**config.mk**
```make
export PLATFORM = ihp-sg13g2
export DESIGN_NAME = timer_dev
export DESIGN_NICKNAME = d
export VERILOG_FILES = /design/src/rtl/timer_dev.sv
export SDC_FILE = /design/constraint.sdc
export NUM_CORES = 1
export LEC_CHECK = 0
export ABC_AREA = 1
export BUFFER_PORTS_ARGS = -buffer_cell sg13g2_buf_2
export CORE_ASPECT_RATIO = 1.25
export CORE_MARGIN = 24
export CORE_UTILIZATION = 58
export CTS_CLUSTER_SIZE = 7
export DETAILED_ROUTE_END_ITERATION = 7
export PLACE_DENSITY = 0.82
export SETUP_SLACK_MARGIN = 0.05
export SLEW_MARGIN = 20
export SYNTH_ARGS = -nofsm -noshare
export SYNTH_HDL_FRONTEND = slang
export SYNTH_SLANG_ARGS = --single-unit
```
**constraint.sdc**
```tcl
create_clock -name clk -period 2.5 [get_ports clk]
set_input_delay 0.25 -clock clk [delete_from_list [all_inputs] [get_ports clk]]
set_output_delay 0.25 -clock clk [all_outputs]
set_load 0.05 [all_outputs]
```
**src/rtl/timer_dev.sv**
```systemverilog
`default_nettype none
// ============================================================================
//  Module      : timer_dev
//  Description : Memory-mapped 32-bit down-counting timer with one-shot and
//                auto-reload modes and a maskable interrupt request.
//                Register map (word select Addr = bus address bits [3:2]):
//                  0 CTRL   : [0] Enable, [2:1] Mode, [3] IM, [31:4] read 0
//                  1 PRESET : 32-bit read/write reload value
//                  2 COUNT  : 32-bit read-only current count
//                  3 unused : reads 0, writes ignored
//  Revision    : 1.0 - initial release
// ============================================================================
module timer_dev (
    input  logic        clk,
    input  logic        reset,
    input  logic [1:0]  Addr,
    input  logic        We,
    input  logic [31:0] data_in,
    output logic [31:0] data_out,
    output logic        IRQ
);

    // ------------------------------------------------------------------------
    // Register addresses and mode encoding
    // ------------------------------------------------------------------------
    localparam logic [1:0] c_ADDR_CTRL   = 2'd0;
    localparam logic [1:0] c_ADDR_PRESET = 2'd1;
    localparam logic [1:0] c_ADDR_COUNT  = 2'd2;
    localparam logic [1:0] c_MODE_RELOAD = 2'd1;

    // ------------------------------------------------------------------------
    // Controller states
    // ------------------------------------------------------------------------
    typedef enum logic [1:0] {
        S_IDLE = 2'd0,
        S_LOAD = 2'd1,
        S_CNT  = 2'd2,
        S_INT  = 2'd3
    } state_t;

    // ------------------------------------------------------------------------
    // Registers and next-state values
    // ------------------------------------------------------------------------
    state_t      state_q,  state_d;
    logic [3:0]  ctrl_q,   ctrl_d;
    logic [31:0] preset_q, preset_d;
    logic [31:0] count_q,  count_d;
    logic        irq_q,    irq_d;

    // ------------------------------------------------------------------------
    // Decoded bus writes and FSM side-effect strobes
    // ------------------------------------------------------------------------
    logic        w_wr_ctrl;
    logic        w_wr_preset;
    logic        w_enable;
    logic [1:0]  w_mode;
    logic        w_irq_set;     // counter expired this edge
    logic        w_irq_hw_clr;  // auto-reload drops the flag after one cycle
    logic        w_en_hw_clr;   // one-shot clears Enable on expiry

    assign w_wr_ctrl   = We && (Addr == c_ADDR_CTRL);
    assign w_wr_preset = We && (Addr == c_ADDR_PRESET);
    assign w_enable    = ctrl_q[0];
    assign w_mode      = ctrl_q[2:1];

    // State register and all datapath registers; reset dominates any write
    always_ff @(posedge clk) begin
        if (reset) begin
            state_q  <= S_IDLE;
            ctrl_q   <= 4'd0;
            preset_q <= 32'd0;
            count_q  <= 32'd0;
            irq_q    <= 1'b0;
        end else begin
            state_q  <= state_d;
            ctrl_q   <= ctrl_d;
            preset_q <= preset_d;
            count_q  <= count_d;
            irq_q    <= irq_d;
        end
    end

    // Next-state logic: sequencing, counting and expiry handling
    always_comb begin
        state_d      = state_q;
        count_d      = count_q;
        w_irq_set    = 1'b0;
        w_irq_hw_clr = 1'b0;
        w_en_hw_clr  = 1'b0;

        case (state_q)
            S_IDLE: begin
                if (w_enable) begin
                    state_d = S_LOAD;
                end
            end

            S_LOAD: begin
                // PRESET is sampled only here, so writes while counting
                // take effect on the next period.
                count_d = preset_q;
                state_d = S_CNT;
            end

            S_CNT: begin
                if (!w_enable) begin
                    // Stop and hold the current count; a later enable
                    // restarts from PRESET via LOAD.
                    state_d = S_IDLE;
                end else if (count_q != 32'd0) begin
                    count_d = count_q - 32'd1;
                end else begin
                    state_d   = S_INT;
                    w_irq_set = 1'b1;
                end
            end

            S_INT: begin
                if (w_mode == c_MODE_RELOAD) begin
                    w_irq_hw_clr = 1'b1;
                    state_d      = S_LOAD;
                end else begin
                    // Modes 0, 2 and 3 are one-shot.
                    w_en_hw_clr = 1'b1;
                    state_d     = S_IDLE;
                end
            end

            default: begin
                state_d = S_IDLE;
            end
        endcase
    end

    // CTRL update: a CPU write on the same edge beats the hardware Enable clear
    always_comb begin
        ctrl_d = ctrl_q;
        if (w_wr_ctrl) begin
            ctrl_d = data_in[3:0];
        end else if (w_en_hw_clr) begin
            ctrl_d = {ctrl_q[3:1], 1'b0};
        end
    end

    // PRESET update from the bus
    always_comb begin
        preset_d = preset_q;
        if (w_wr_preset) begin
            preset_d = data_in;
        end
    end

    // Interrupt flag: expiry sets it; a CTRL/PRESET write or auto-reload clears it
    always_comb begin
        irq_d = irq_q;
        if (w_irq_set) begin
            irq_d = 1'b1;
        end else if (w_wr_ctrl || w_wr_preset || w_irq_hw_clr) begin
            irq_d = 1'b0;
        end
    end

    // Combinational read mux
    always_comb begin
        data_out = 32'd0;
        case (Addr)
            c_ADDR_CTRL:   data_out = {28'd0, ctrl_q};
            c_ADDR_PRESET: data_out = preset_q;
            c_ADDR_COUNT:  data_out = count_q;
            default:       data_out = 32'd0;
        endcase
    end

    // Interrupt output gated by the mask bit
    assign IRQ = irq_q & ctrl_q[3];

endmodule
`default_nettype wire

```
# After elaboration in Yosys (flattened, before gate mapping)
# Cells that the tools add are included.
# word_totals
out_inout_bits	33
reg_bits	71
in_bits	37
elab_cells	50
# classes
n_reduce_logical	12
n_mux	20
eq_ne	10
n_addsub	1
n_bitwise	1
# op_table
operator	count
$pmux 32 s3	1
$mux 32	2
$pmux 32 s2	1
$reduce_bool 32->1	1
$sub 32x1->32 const B	1
$mux 1	11
$pmux 2 s4	1
$eq 2x1->1 const B	3
$eq 2x2->1 const B	3
$mux 2	3
$ne 2x2->1 const B	3
$reduce_bool 2->1	3
$logic_not 2->1	2
$mux 4	1
$ne 3x3->1 const B	1
$reduce_and 3->1	1
$logic_and 1x1->1	2
$logic_or 1x1->1	2
$reduce_and 2->1	1
$and 1x1->1	1

# Depth between registers and ports, before layout
# Gate-level depths: netlist (run 1).
# depth
depth_word	6
mapped_depth	15
ltp_nobuf	14

# Worst setup path before layout (run 1)
# OpenSTA, ideal clock, no wires.
# synth_timing
kind	reg-to-reg
start	register count_q[0]
end	register count_q[21]
stages_incl_launch_ff	16
arrival_time_ns	1.810
required_ns	2.384
setup_time_ns	0.116
n_path_buf	3
period_less_slack_ns	1.926
slack_ns	0.574
cell_sequence	dfrbpq_1 > buf_8 > nor2_2 > nand4_1 > nor3_2 > nand4_1 > nor3_2 > nand3_1 > nor3_2 > nand3_1 > nand2_2 > nand2_2 > buf_8 > buf_8 > a21oi_2 > and2_1
# synth_via
elab_chain_cells	4
elab_cells_between_ends	7
cone_classes	1 x add/sub; 1 x eq/ne; 3 x mux; 2 x reduce/logical
# synth_rtl
item	line	text
from (decl)	47	logic [31:0] count_q, count_d;
from (signal assigned)	78	count_q <= count_d;
$sub 32x1->32	111	count_d = count_q - 32'd1;
$mux 32	110	end else if (count_q != 32'd0) begin
$mux 32	106	if (!w_enable) begin
$pmux 32 s2	91	case (state_q)
# Parallel ways exist; a longest one is shown, timed or not. The select of a mux whose other input is x is not followed.
# A chain may end at the register's enable or synchronous reset.

# Worst setup path in the final report (run 1)
# layout_timing
start	register count_q[0]
end	register count_q[11]
# The elaborated chain is that of the path after synthesis.

==> results.tsv, run 1 <==
metric	value	unit
arrival	2450	ps
hpwl	12100	um
cts_buffer_depth	2	
cp_slowest_cell	dfrbpq_1	
criticalPathCategory	flop to flop	
nWellTaps	0	
tritoncts	built	
peakVddDrop	4.68	mV
grt_pass1_vias	3995	
diodes	0	
grt_util_all_layers	8.22	%
drv_fanout	1	
totalWireLength	15400	um
crit_required	2700	ps
clock-root-buffer	buf_4	
leakage	0.267	uW
grt_overflow	0	
antenna_left	0	
die_height	176	um
drtPass1Iterations	4	
dr_wl_metal4	709	um
p_per_area	293	nW/um^2
min-delay-start	data_in[23]	
period_needed	2250	ps
maxClockFrequency	0.444	GHz
crit_fanout	8	
cp-start-kind	flop	
area_growth_syn_to_layout	20.9	%
row_count	33	
worst_pin_slew	320	ps
synth_comb_area_leader	compound AO/OA/AOI/OAI gates	
finalSetupTns	0	ps
fp.dieArea	26400	um^2
synth_top_area_cell	dfrbpq_1	
max_stage_delay	240	ps
gp_congestion	0.510	
hp-class	input port to flop	
setup_viol	0	
hold-worst-slack	77.7	ps
synth-seq-cells	71	
drv_slew	0	
syn_inst	564	
crit-reg2reg-launch	count_q[0]$_SDFFE_PP0P_	
cts_resized	0	
crit_path_end_kind	flop	
crit_chain	nor2_2, nand4_1, buf_2, nor3_2, nand4_1, nor3_2, nand3_1, nor3_2, nand3_1, nand2_2, nand2_2, buf_1, buf_1, o21ai_1, a21oi_1	
slew_headroom	87.2	%
wl_per_cell	20.7	um
skew	4.28	ps
antenna_found_initial	0	
crit_path_start	count_q[0]$_SDFFE_PP0P_	
htree_num_levels	4	
drc	0	
clk_pin_slew	40	ps
status	complete, but fails checks	
cts_made_buffers	17	
crit_top_cell	nor3_2	
yosysTopAreaCellShare	46.0	%
synth_compound_area_share	23.1	%
wl_metal3	6170	um
netlist_area	7570	um^2
vias	4141	
synthXorXnorAreaFrac	1.53	%
routed_via_density	5.57	
grt_max_degree	17	
core	12700	um^2
synth_area_leaders	dfrbpq_1, o21ai_1, a21oi_1	
synth.avg_cell_area	13.4	um^2
routedLengthmetal2	8480	um
cts.sinks	71	
finalHoldViolations	0	
dieWidth	150	um
violations	fanout limit	
seq_area_frac_synth	46.0	%
synth_cell_types	27	
rsz0062_at_grt	false	
nets	774	
synth_mux_area_share	0	%
drt_first_iter_violations	261	
ios	70	
grt_pass1_wl	24800	um
io_buffers	69	
clk_latency	330	ps
synthSimpleGateAreaFrac	18.4	%
ys_warn_count	1	
drv_cap	0	
initial_core_util	59.6	%
layout-drive-gt1-share	12.8	%
fin_crit_sh	90.0	%
## cells in the final DEF (no fill, tap or decap), types with 2 or more instances in the layout
master / instances
nand2b_1: 3
a21oi_1: 78
nor4_1: 2
tiehi: 71
dfrbpq_1: 71
nand3_1: 18
buf_8: 16
nor3_2: 3
nor2_1: 38
buf_2: 70
inv_1: 94
nor3_1: 11
nand4_1: 3
o21ai_1: 108
buf_1: 48
nor2b_1: 7
a22oi_1: 4
nand2_1: 82
xnor2_1: 7
nand2_2: 2
## routing by layer
metal / part of all wire [%] / track usage [%] / up-vias
Metal1: - / - / 2176
Metal2: 55 / 22.0 / 1835
Metal3: 40 / 11.9 / 127
Metal4: 4.6 / 0 / 3
Metal5: 0.10 / 0 / -
## power by group
group          switching, uW  internal, uW  total (uW)
clock                    321           493         814
combinational            172          87.7         260
sequential              21.7          1590        1610
## synth_stat cells, drive strengths merged
| cell | number |
|---|---|
| and2 | 1 |
| dfrbpq | 71 |
| inv | 86 |
| nand4 | 3 |
| xor2 | 1 |
| nor2 | 39 |
| xnor2 | 7 |
| nand2b | 3 |
| tiehi | 1 |
| nor3 | 14 |
| and3 | 1 |
| nor2b | 7 |
| nor4 | 2 |
| nand3b | 1 |
| nand3 | 18 |
| a22oi | 4 |
| nand2 | 84 |
| a21oi | 79 |
| buf | 34 |
| o21ai | 108 |
## flip-flops by register name, summed over array words and instances, names as in the netlist
name,count
count_q,32
preset_q,32
irq_q,1
state_q,2
ctrl_q,4
## metrics by stage
step | cells | util, % | total power [uW] | setup slack [ps] | instance area [um^2]
2_1_floorplan | 634 | - | 1800 | 574 | 8080
3_3_place_gp | 714 | 68.4 | 1860 | 277 | 8680
3_5_place_dp | 714 | 68.4 | 1870 | 128 | 8680
4_1_cts | 740 | 71.8 | 2680 | 113 | 9120
5_1_grt | 744 | 72.1 | 2770 | 40.9 | 9150
6_report | 744 | 72.1 | 2680 | 249 | 9150
## cell type report
cell class	instances	area, um^2
sequential	71	3480
multi-input combinational	372	3260
inverter	86	474
fill	625	3550
tie	71	515
clock inverter	9	49.0
clock buffer	17	392
timing repair buffer	118	983
## cell families after synthesis
kind of cell | Yosys count
compound gates | 191
xor+xnor | 8
buf+inv | 120
flops | 71
other cells | 1
simple gates | 173
## what timing repair did
item	in CTS	in global routing
setup buffers	0	4
hold buffers	0	0
setup endpoints to repair	0	24
## worst paths after layout
kind                                                  end  slack [ps]  cells after the start
worst min-delay path            preset_q[23]$_SDFFE_PP0P_          80                      3
worst min register to register         irq_q$_SDFFE_PP0P_         320                      2
worst max register to register   count_q[11]$_SDFFE_PP0P_         250                     15
worst max-delay path             count_q[11]$_SDFFE_PP0P_         250                     15
## critical path: cells and delay by family (launching register included)
| kind | cells | cell delay, ps |
|---|---|---|
| and+or+nand+nor | 10 | 1240 |
| buffers and inverters | 3 | 450 |
| DFF | 1 | 240 |
| AOI/OAI and AO/OA | 2 | 190 |
Note: power is estimated with default switching activity, not from simulation.
==> run 2: changes to the inputs <==
--- a/config.mk
+++ b/config.mk
@@ -9,10 +9,10 @@
 export BUFFER_PORTS_ARGS = -buffer_cell sg13g2_buf_2
 export CORE_ASPECT_RATIO = 1.25
 export CORE_MARGIN = 24
-export CORE_UTILIZATION = 58
+export CORE_UTILIZATION = 55
 export CTS_CLUSTER_SIZE = 7
 export DETAILED_ROUTE_END_ITERATION = 7
-export PLACE_DENSITY = 0.82
+export PLACE_DENSITY = 0.78
 export SETUP_SLACK_MARGIN = 0.05
 export SLEW_MARGIN = 20
 export SYNTH_ARGS = -nofsm -noshare
==> results.tsv, run 2 (synthesis results as in run 1) <==
metric	value	unit	change
p_per_area	293	nW/um^2	about the same
skew	6.48	ps	+2.20 ps
largestRegisters	count_q (32), preset_q (32), ctrl_q (4)		
cts_buffer_depth	2		unchanged
status	complete, but fails checks		
period_needed	2200	ps	-48.1 ps
tritoncts	built		
routedLengthmetal2	8500	um	+0.24%
drv_cap	0		unchanged
peakVddDrop	5.55	mV	+18%
hold-worst-slack	73.0	ps	-4.73 ps
crit_chain	nor2_2, nand4_1, buf_2, nor3_2, nand4_1, nor3_2, nand3_1, nor3_2, nand3_1, nand2_2, nand2_2, buf_1, buf_1, nand2_1, nand2_1, a21oi_1		
crit_fanout	8		unchanged
grt_pass1_vias	4039		+1.1%
ios	70		unchanged
diodes	0		unchanged
place_inst	717		+0.42%
ctsHoldBuffers	0		unchanged
maxClockFrequency	0.454	GHz	+2.2%
dieWidth	153	um	+1.8%
die_height	179	um	+2.0%
io_buffers	69		unchanged
drv_slew	0		unchanged
drv_fanout	1		unchanged
cts_made_buffers	17		unchanged
fin_cells	745		+0.13%
cts_resized	0		unchanged
final_util	68.1	%	-4.0 points
dr_wl_metal4	689	um	-2.8%
hpwl	12200	um	+0.85%
finalHoldViolations	0		unchanged
setup_viol	0		unchanged
cp_top_family	simple AND/OR/NAND/NOR gates		
drtPass1Iterations	4		unchanged
cp_slowest_cell	dfrbpq_1		
fin_crit_sh	88.1	%	-1.9 points
grt_overflow	0		unchanged
antenna_found_initial	0		unchanged
multi_input_area	3260	um^2	unchanged
nets	775		+0.13%
gp_congestion	0.514		+0.86%
crit_path_end_kind	flop		
arrival	2410	ps	-40 ps
final_common_cell	o21ai_1		
grt_pass1_wl	25000	um	+0.99%
routed_via_density	5.48		-1.5%
cts.sinks	71		unchanged
initial_core_util	56.3	%	-3.3 points
power.total	2680	uW	+0.11%
clk_latency	340	ps	about the same
wl_per_cell	21.0	um	+1.5%
rsz0062_at_grt	false		
grt_max_degree	17		unchanged
row_count	34		+3.0%
regArea	3480	um^2	unchanged
post_cts.repair.setup_buffers	0		unchanged
htree_num_levels	4		unchanged
worst_pin_slew	297	ps	-22.9 ps
clk_pin_slew	30	ps	about the same
hp-class	input port to flop		
antenna_left	0		unchanged
grt_util_all_layers	8.03	%	-0.19 points
fill_cells	725		+16%
path_buf_inv	3		unchanged
criticalPathCategory	flop to flop		
nWellTaps	0		unchanged
area_growth_syn_to_layout	21.0	%	about the same
finalSetupTns	0	ps	unchanged
totalWireLength	15600	um	+1.6%
layout_common_cells	o21ai_1, inv_1, nand2_1		
max_stage_delay	230	ps	about the same
fp.dieArea	27400	um^2	+3.8%
wl_metal3	6430	um	+4.2%
layout-drive-gt1-share	12.8	%	-0.017 points
clock-root-buffer	buf_4		
leakage	0.306	uW	+15%
vias	4086		-1.3%
core	13400	um^2	+5.9%
crit_top_cell	nor3_2		
slew_headroom	88.2	%	+0.91 points
cp-start-kind	flop		
drc	0		unchanged
crit_required	2710	ps	about the same
drt_first_iter_violations	220		-16%
violations	fanout limit		
run 2: cell types whose count changed in the layout (fill, tap and decap cells not counted):
| cell | previous run | this run |
|---|---|---|
| buf_1 | 48 | 49 |
run 2: stage by stage:
| step | cell area [um^2] | worst slack [ps] |
|---|---|---|
| 6_report | 9160 | 297 |
| 5_1_grt | 9160 | 38.9 |
| 4_1_cts | 9140 | 241 |
| 3_5_place_dp | 8700 | 258 |
| 3_3_place_gp | 8700 | 366 |
| 2_1_floorplan | 8080 | 574 |
run 2: final timing paths:
path,end,slack [ps],startpoint,depth (start not counted)
max,count_q[24]$_SDFFE_PP0P_,300,count_q[0]$_SDFFE_PP0P_,16
min,preset_q[23]$_SDFFE_PP0P_,70,data_in[23],3
max reg2reg,count_q[24]$_SDFFE_PP0P_,300,count_q[0]$_SDFFE_PP0P_,16
min reg2reg,count_q[24]$_SDFFE_PP0P_,330,count_q[24]$_SDFFE_PP0P_,2
run 2: final cells by class:
class                           instances  area share [%]
Inverter                               86            5.17
Clock buffer                           17            4.28
Clock inverter                          9           0.535
Sequential cell                        71            38.0
Timing Repair Buffer                  119            10.8
Tie cell                               71            5.63
Multi-Input combinational cell        372            35.6
run 2: worst register-to-register path, delay by kind of cell, from the launching register on:
kind / cells / stage delay, ps
and+or+nand+nor: 12 / 1310
buffers and inverters: 3 / 480
DFF: 1 / 230
AOI/OAI and AO/OA: 1 / 70
run 2: where the power goes:
group	internal (uW)	switching [uW]
registers	1590	21.2
clock network	493	324
logic	87.5	172
run 2: layer usage:
layer,up-vias,part of all wire [%],GRT usage (%)
Metal5,-,0.032,0
Metal4,2,4.4,0
Metal3,114,41,11.7
Metal2,1791,54,21.8
Metal1,2179,-,-
==> run 3: changes to the inputs <==
--- a/config.mk
+++ b/config.mk
@@ -5,14 +5,13 @@
 export SDC_FILE = /design/constraint.sdc
 export NUM_CORES = 1
 export LEC_CHECK = 0
-export ABC_AREA = 1
 export BUFFER_PORTS_ARGS = -buffer_cell sg13g2_buf_2
 export CORE_ASPECT_RATIO = 1.25
 export CORE_MARGIN = 24
 export CORE_UTILIZATION = 55
 export CTS_CLUSTER_SIZE = 7
 export DETAILED_ROUTE_END_ITERATION = 7
-export PLACE_DENSITY = 0.78
+export PLACE_DENSITY = 0.77
 export SETUP_SLACK_MARGIN = 0.05
 export SLEW_MARGIN = 20
 export SYNTH_ARGS = -nofsm -noshare
==> results.tsv, run 3 <==
metric	value	unit	change
cts_buffer_depth	2		unchanged
leakage	0.311	uW	+1.6%
fill_cells	760		+4.8%
grt_overflow	0		unchanged
routed_via_density	5.81		+5.9%
synth.avg_cell_area	13.9	um^2	+3.9%
arrival	2170	ps	-240 ps
criticalPathCategory	flop to flop		
wl_per_cell	22.6	um	+7.6%
vias	4251		+4.0%
skew	3.62	ps	-2.85 ps
seqPwrFrac	62.7	%	+2.8 points
grt_max_degree	17		unchanged
cp-start-kind	flop		
finalSetupTns	0	ps	unchanged
cts.sinks	71		unchanged
power.share.switching	16.3	%	-3.0 points
hpwl	13000	um	+6.1%
status	complete, but fails checks		
fin_crit_sh	79.0	%	-9.1 points
initial_core_util	57.7	%	+1.4 points
switching_power	407	uW	-21%
synth_area_leaders	dfrbpq_1, a21oi_1, nand2_1		
p_int	2100	uW	-3.2%
comb_power_share	5.0	%	-4.7 points
antenna_left	0		unchanged
synth_ff_type	dfrbpq_1		
antenna_found_initial	0		unchanged
die_height	182	um	+1.8%
post_cts.repair.setup_buffers	0		unchanged
synthTopCellsByCount	a21oi_1, nand2_1, dfrbpq_1		
drv_slew	0		unchanged
hp-class	input port to flop		
power.total	2500	uW	-6.7%
period_needed	1970	ps	-229 ps
multi_input_area	3720	um^2	+14%
peakVddDrop	5.30	mV	-4.4%
clkPwrFrac	32.3	%	+1.8 points
ios	70		unchanged
r2r_slack	530	ps	+230 ps
drv_cap	0		unchanged
nets	762		-1.7%
routedLengthmetal2	9190	um	+8.2%
setup_viol	0		unchanged
layout_common_cells	a21oi_1, nand2_1, dfrbpq_1, tiehi, buf_2		
drv_fanout	1		unchanged
synth_top_area_cell	dfrbpq_1		
seq_area_frac_synth	43.8	%	-2.1 points
clk_latency	330	ps	about the same
syn_inst	569		+0.89%
synth-seq-cells	71		unchanged
yosysTopAreaCellShare	43.8	%	-2.1 points
maxClockFrequency	0.507	GHz	+12%
area_growth_syn_to_layout	17.6	%	
rsz0062_at_grt	false		
violations	fanout limit		
drc	0		unchanged
p_per_area	268	nW/um^2	-8.5%
diodes	0		unchanged
finalHoldViolations	0		unchanged
nWellTaps	0		unchanged
drtPass1Iterations	4		unchanged
dr.max_layer_used	Metal4		
grt_pass1_vias	4298		+6.4%
tritoncts	built		
gp_congestion	0.503		-2.3%
dr_wl_metal4	603	um	-12%
netlist_area	7940	um^2	+4.9%
grt_pass1_wl	26600	um	+6.3%
slew_headroom	83.4	%	-4.8 points
crit_required	2700	ps	about the same
totalWireLength	16500	um	+5.7%
ys_warn_count	1		unchanged
largestRegisters	count_q (32), preset_q (32), ctrl_q (4)		
row_count	34		unchanged
htree_num_levels	4		unchanged
synth_cell_types	31		+15%
regArea	3480	um^2	unchanged
worst_pin_slew	417	ps	+120 ps
clock-root-buffer	buf_4		
grt_util_all_layers	8.09	%	+0.066 points
dieWidth	155	um	+1.6%
crit_fanout	8		unchanged
clk_pin_slew	30	ps	about the same
drt_first_iter_violations	272		+24%
io_buffers	69		unchanged
cts_made_buffers	17		unchanged
ctsHoldBuffers	0		unchanged
fp.dieArea	28300	um^2	+3.4%
crit_path_end_kind	flop		
layout-drive-gt1-share	12.4	%	-0.32 points
wl_metal3	6720	um	+4.5%
core	13800	um^2	+2.3%
cts_resized	0		unchanged
[run 3: cell types whose count changed after synthesis, sizes merged, moves of 11 or more]
cell	change
nor2	-13
a22oi	+32
o21ai	-58
a21oi	+16
nand2b	+18
buf	+19
nor4	+11
inv	-51
nand2	+11
[run 3: final timing paths]
kind,cells past startpoint,end,from
worst min register to register,2,preset_q[28]$_SDFFE_PP0P_,preset_q[28]$_SDFFE_PP0P_
worst max-delay path,8,count_q[14]$_SDFFE_PP0P_,count_q[1]$_SDFFE_PP0P_
worst max register to register,8,count_q[14]$_SDFFE_PP0P_,count_q[1]$_SDFFE_PP0P_
worst min-delay path,3,preset_q[18]$_SDFFE_PP0P_,data_in[18]
[run 3: per-layer routing]
| metal | track usage [%] | vias to the layer above |
|---|---|---|
| Metal5 | 0 | - |
| Metal1 | - | 2248 |
| Metal3 | 12.0 | 102 |
| Metal4 | 0.0953 | 0 |
| Metal2 | 21.3 | 1901 |
[run 3: metrics by stage]
step                      cell area [um^2]  worst slack [ps]  util (%)  std cells  hold slack (ps)
after floorplan                       8440              1060         -        639              281
after global placement                8900               682      64.7        706              300
after detailed placement              8900               547      64.7        706              306
after CTS                             9340               531      67.9        732             66.1
after global routing                  9340               315      67.9        732             47.7
final                                 9340               526      67.9        732             82.6
[run 3: layout make-up]
class                           instances  area share [%]
Multi-Input combinational cell        409            39.8
Sequential cell                        71            37.3
Timing Repair Buffer                  120            10.7
Tie cell                               71            5.52
Clock buffer                           17            4.20
Inverter                               35            2.04
Clock inverter                          9           0.525
[run 3: worst max-delay path, cell delays in order (launching register included)]
cell,delay [ps]
dfrbpq_1,250
nor4_2,240
nand4_1,310
nor3_2,240
a21o_1,240
buf_1,160
buf_1,200
o21ai_1,110
a21oi_1,100
[run 3: logic make-up after synthesis]
family                 count (synthesis)  share of synthesized area, %
buffers and inverters                 88                          9.26
muxes                                  2                         0.457
AOI/OAI and AO/OA                    187                          22.5
other                                  1                        0.0915
and+or+nand+nor                      220                          23.8
DFF                                   71                          43.8
[run 3: power groups by stage]
stage               sequential, uW  clock, uW  combinational, uW
finish                        1570        809                125
global route                  1570        880                139
CTS                           1570        825                123
detailed placement            1590          0                122
global placement              1580          0                120
floorplan                     1580          0               80.0
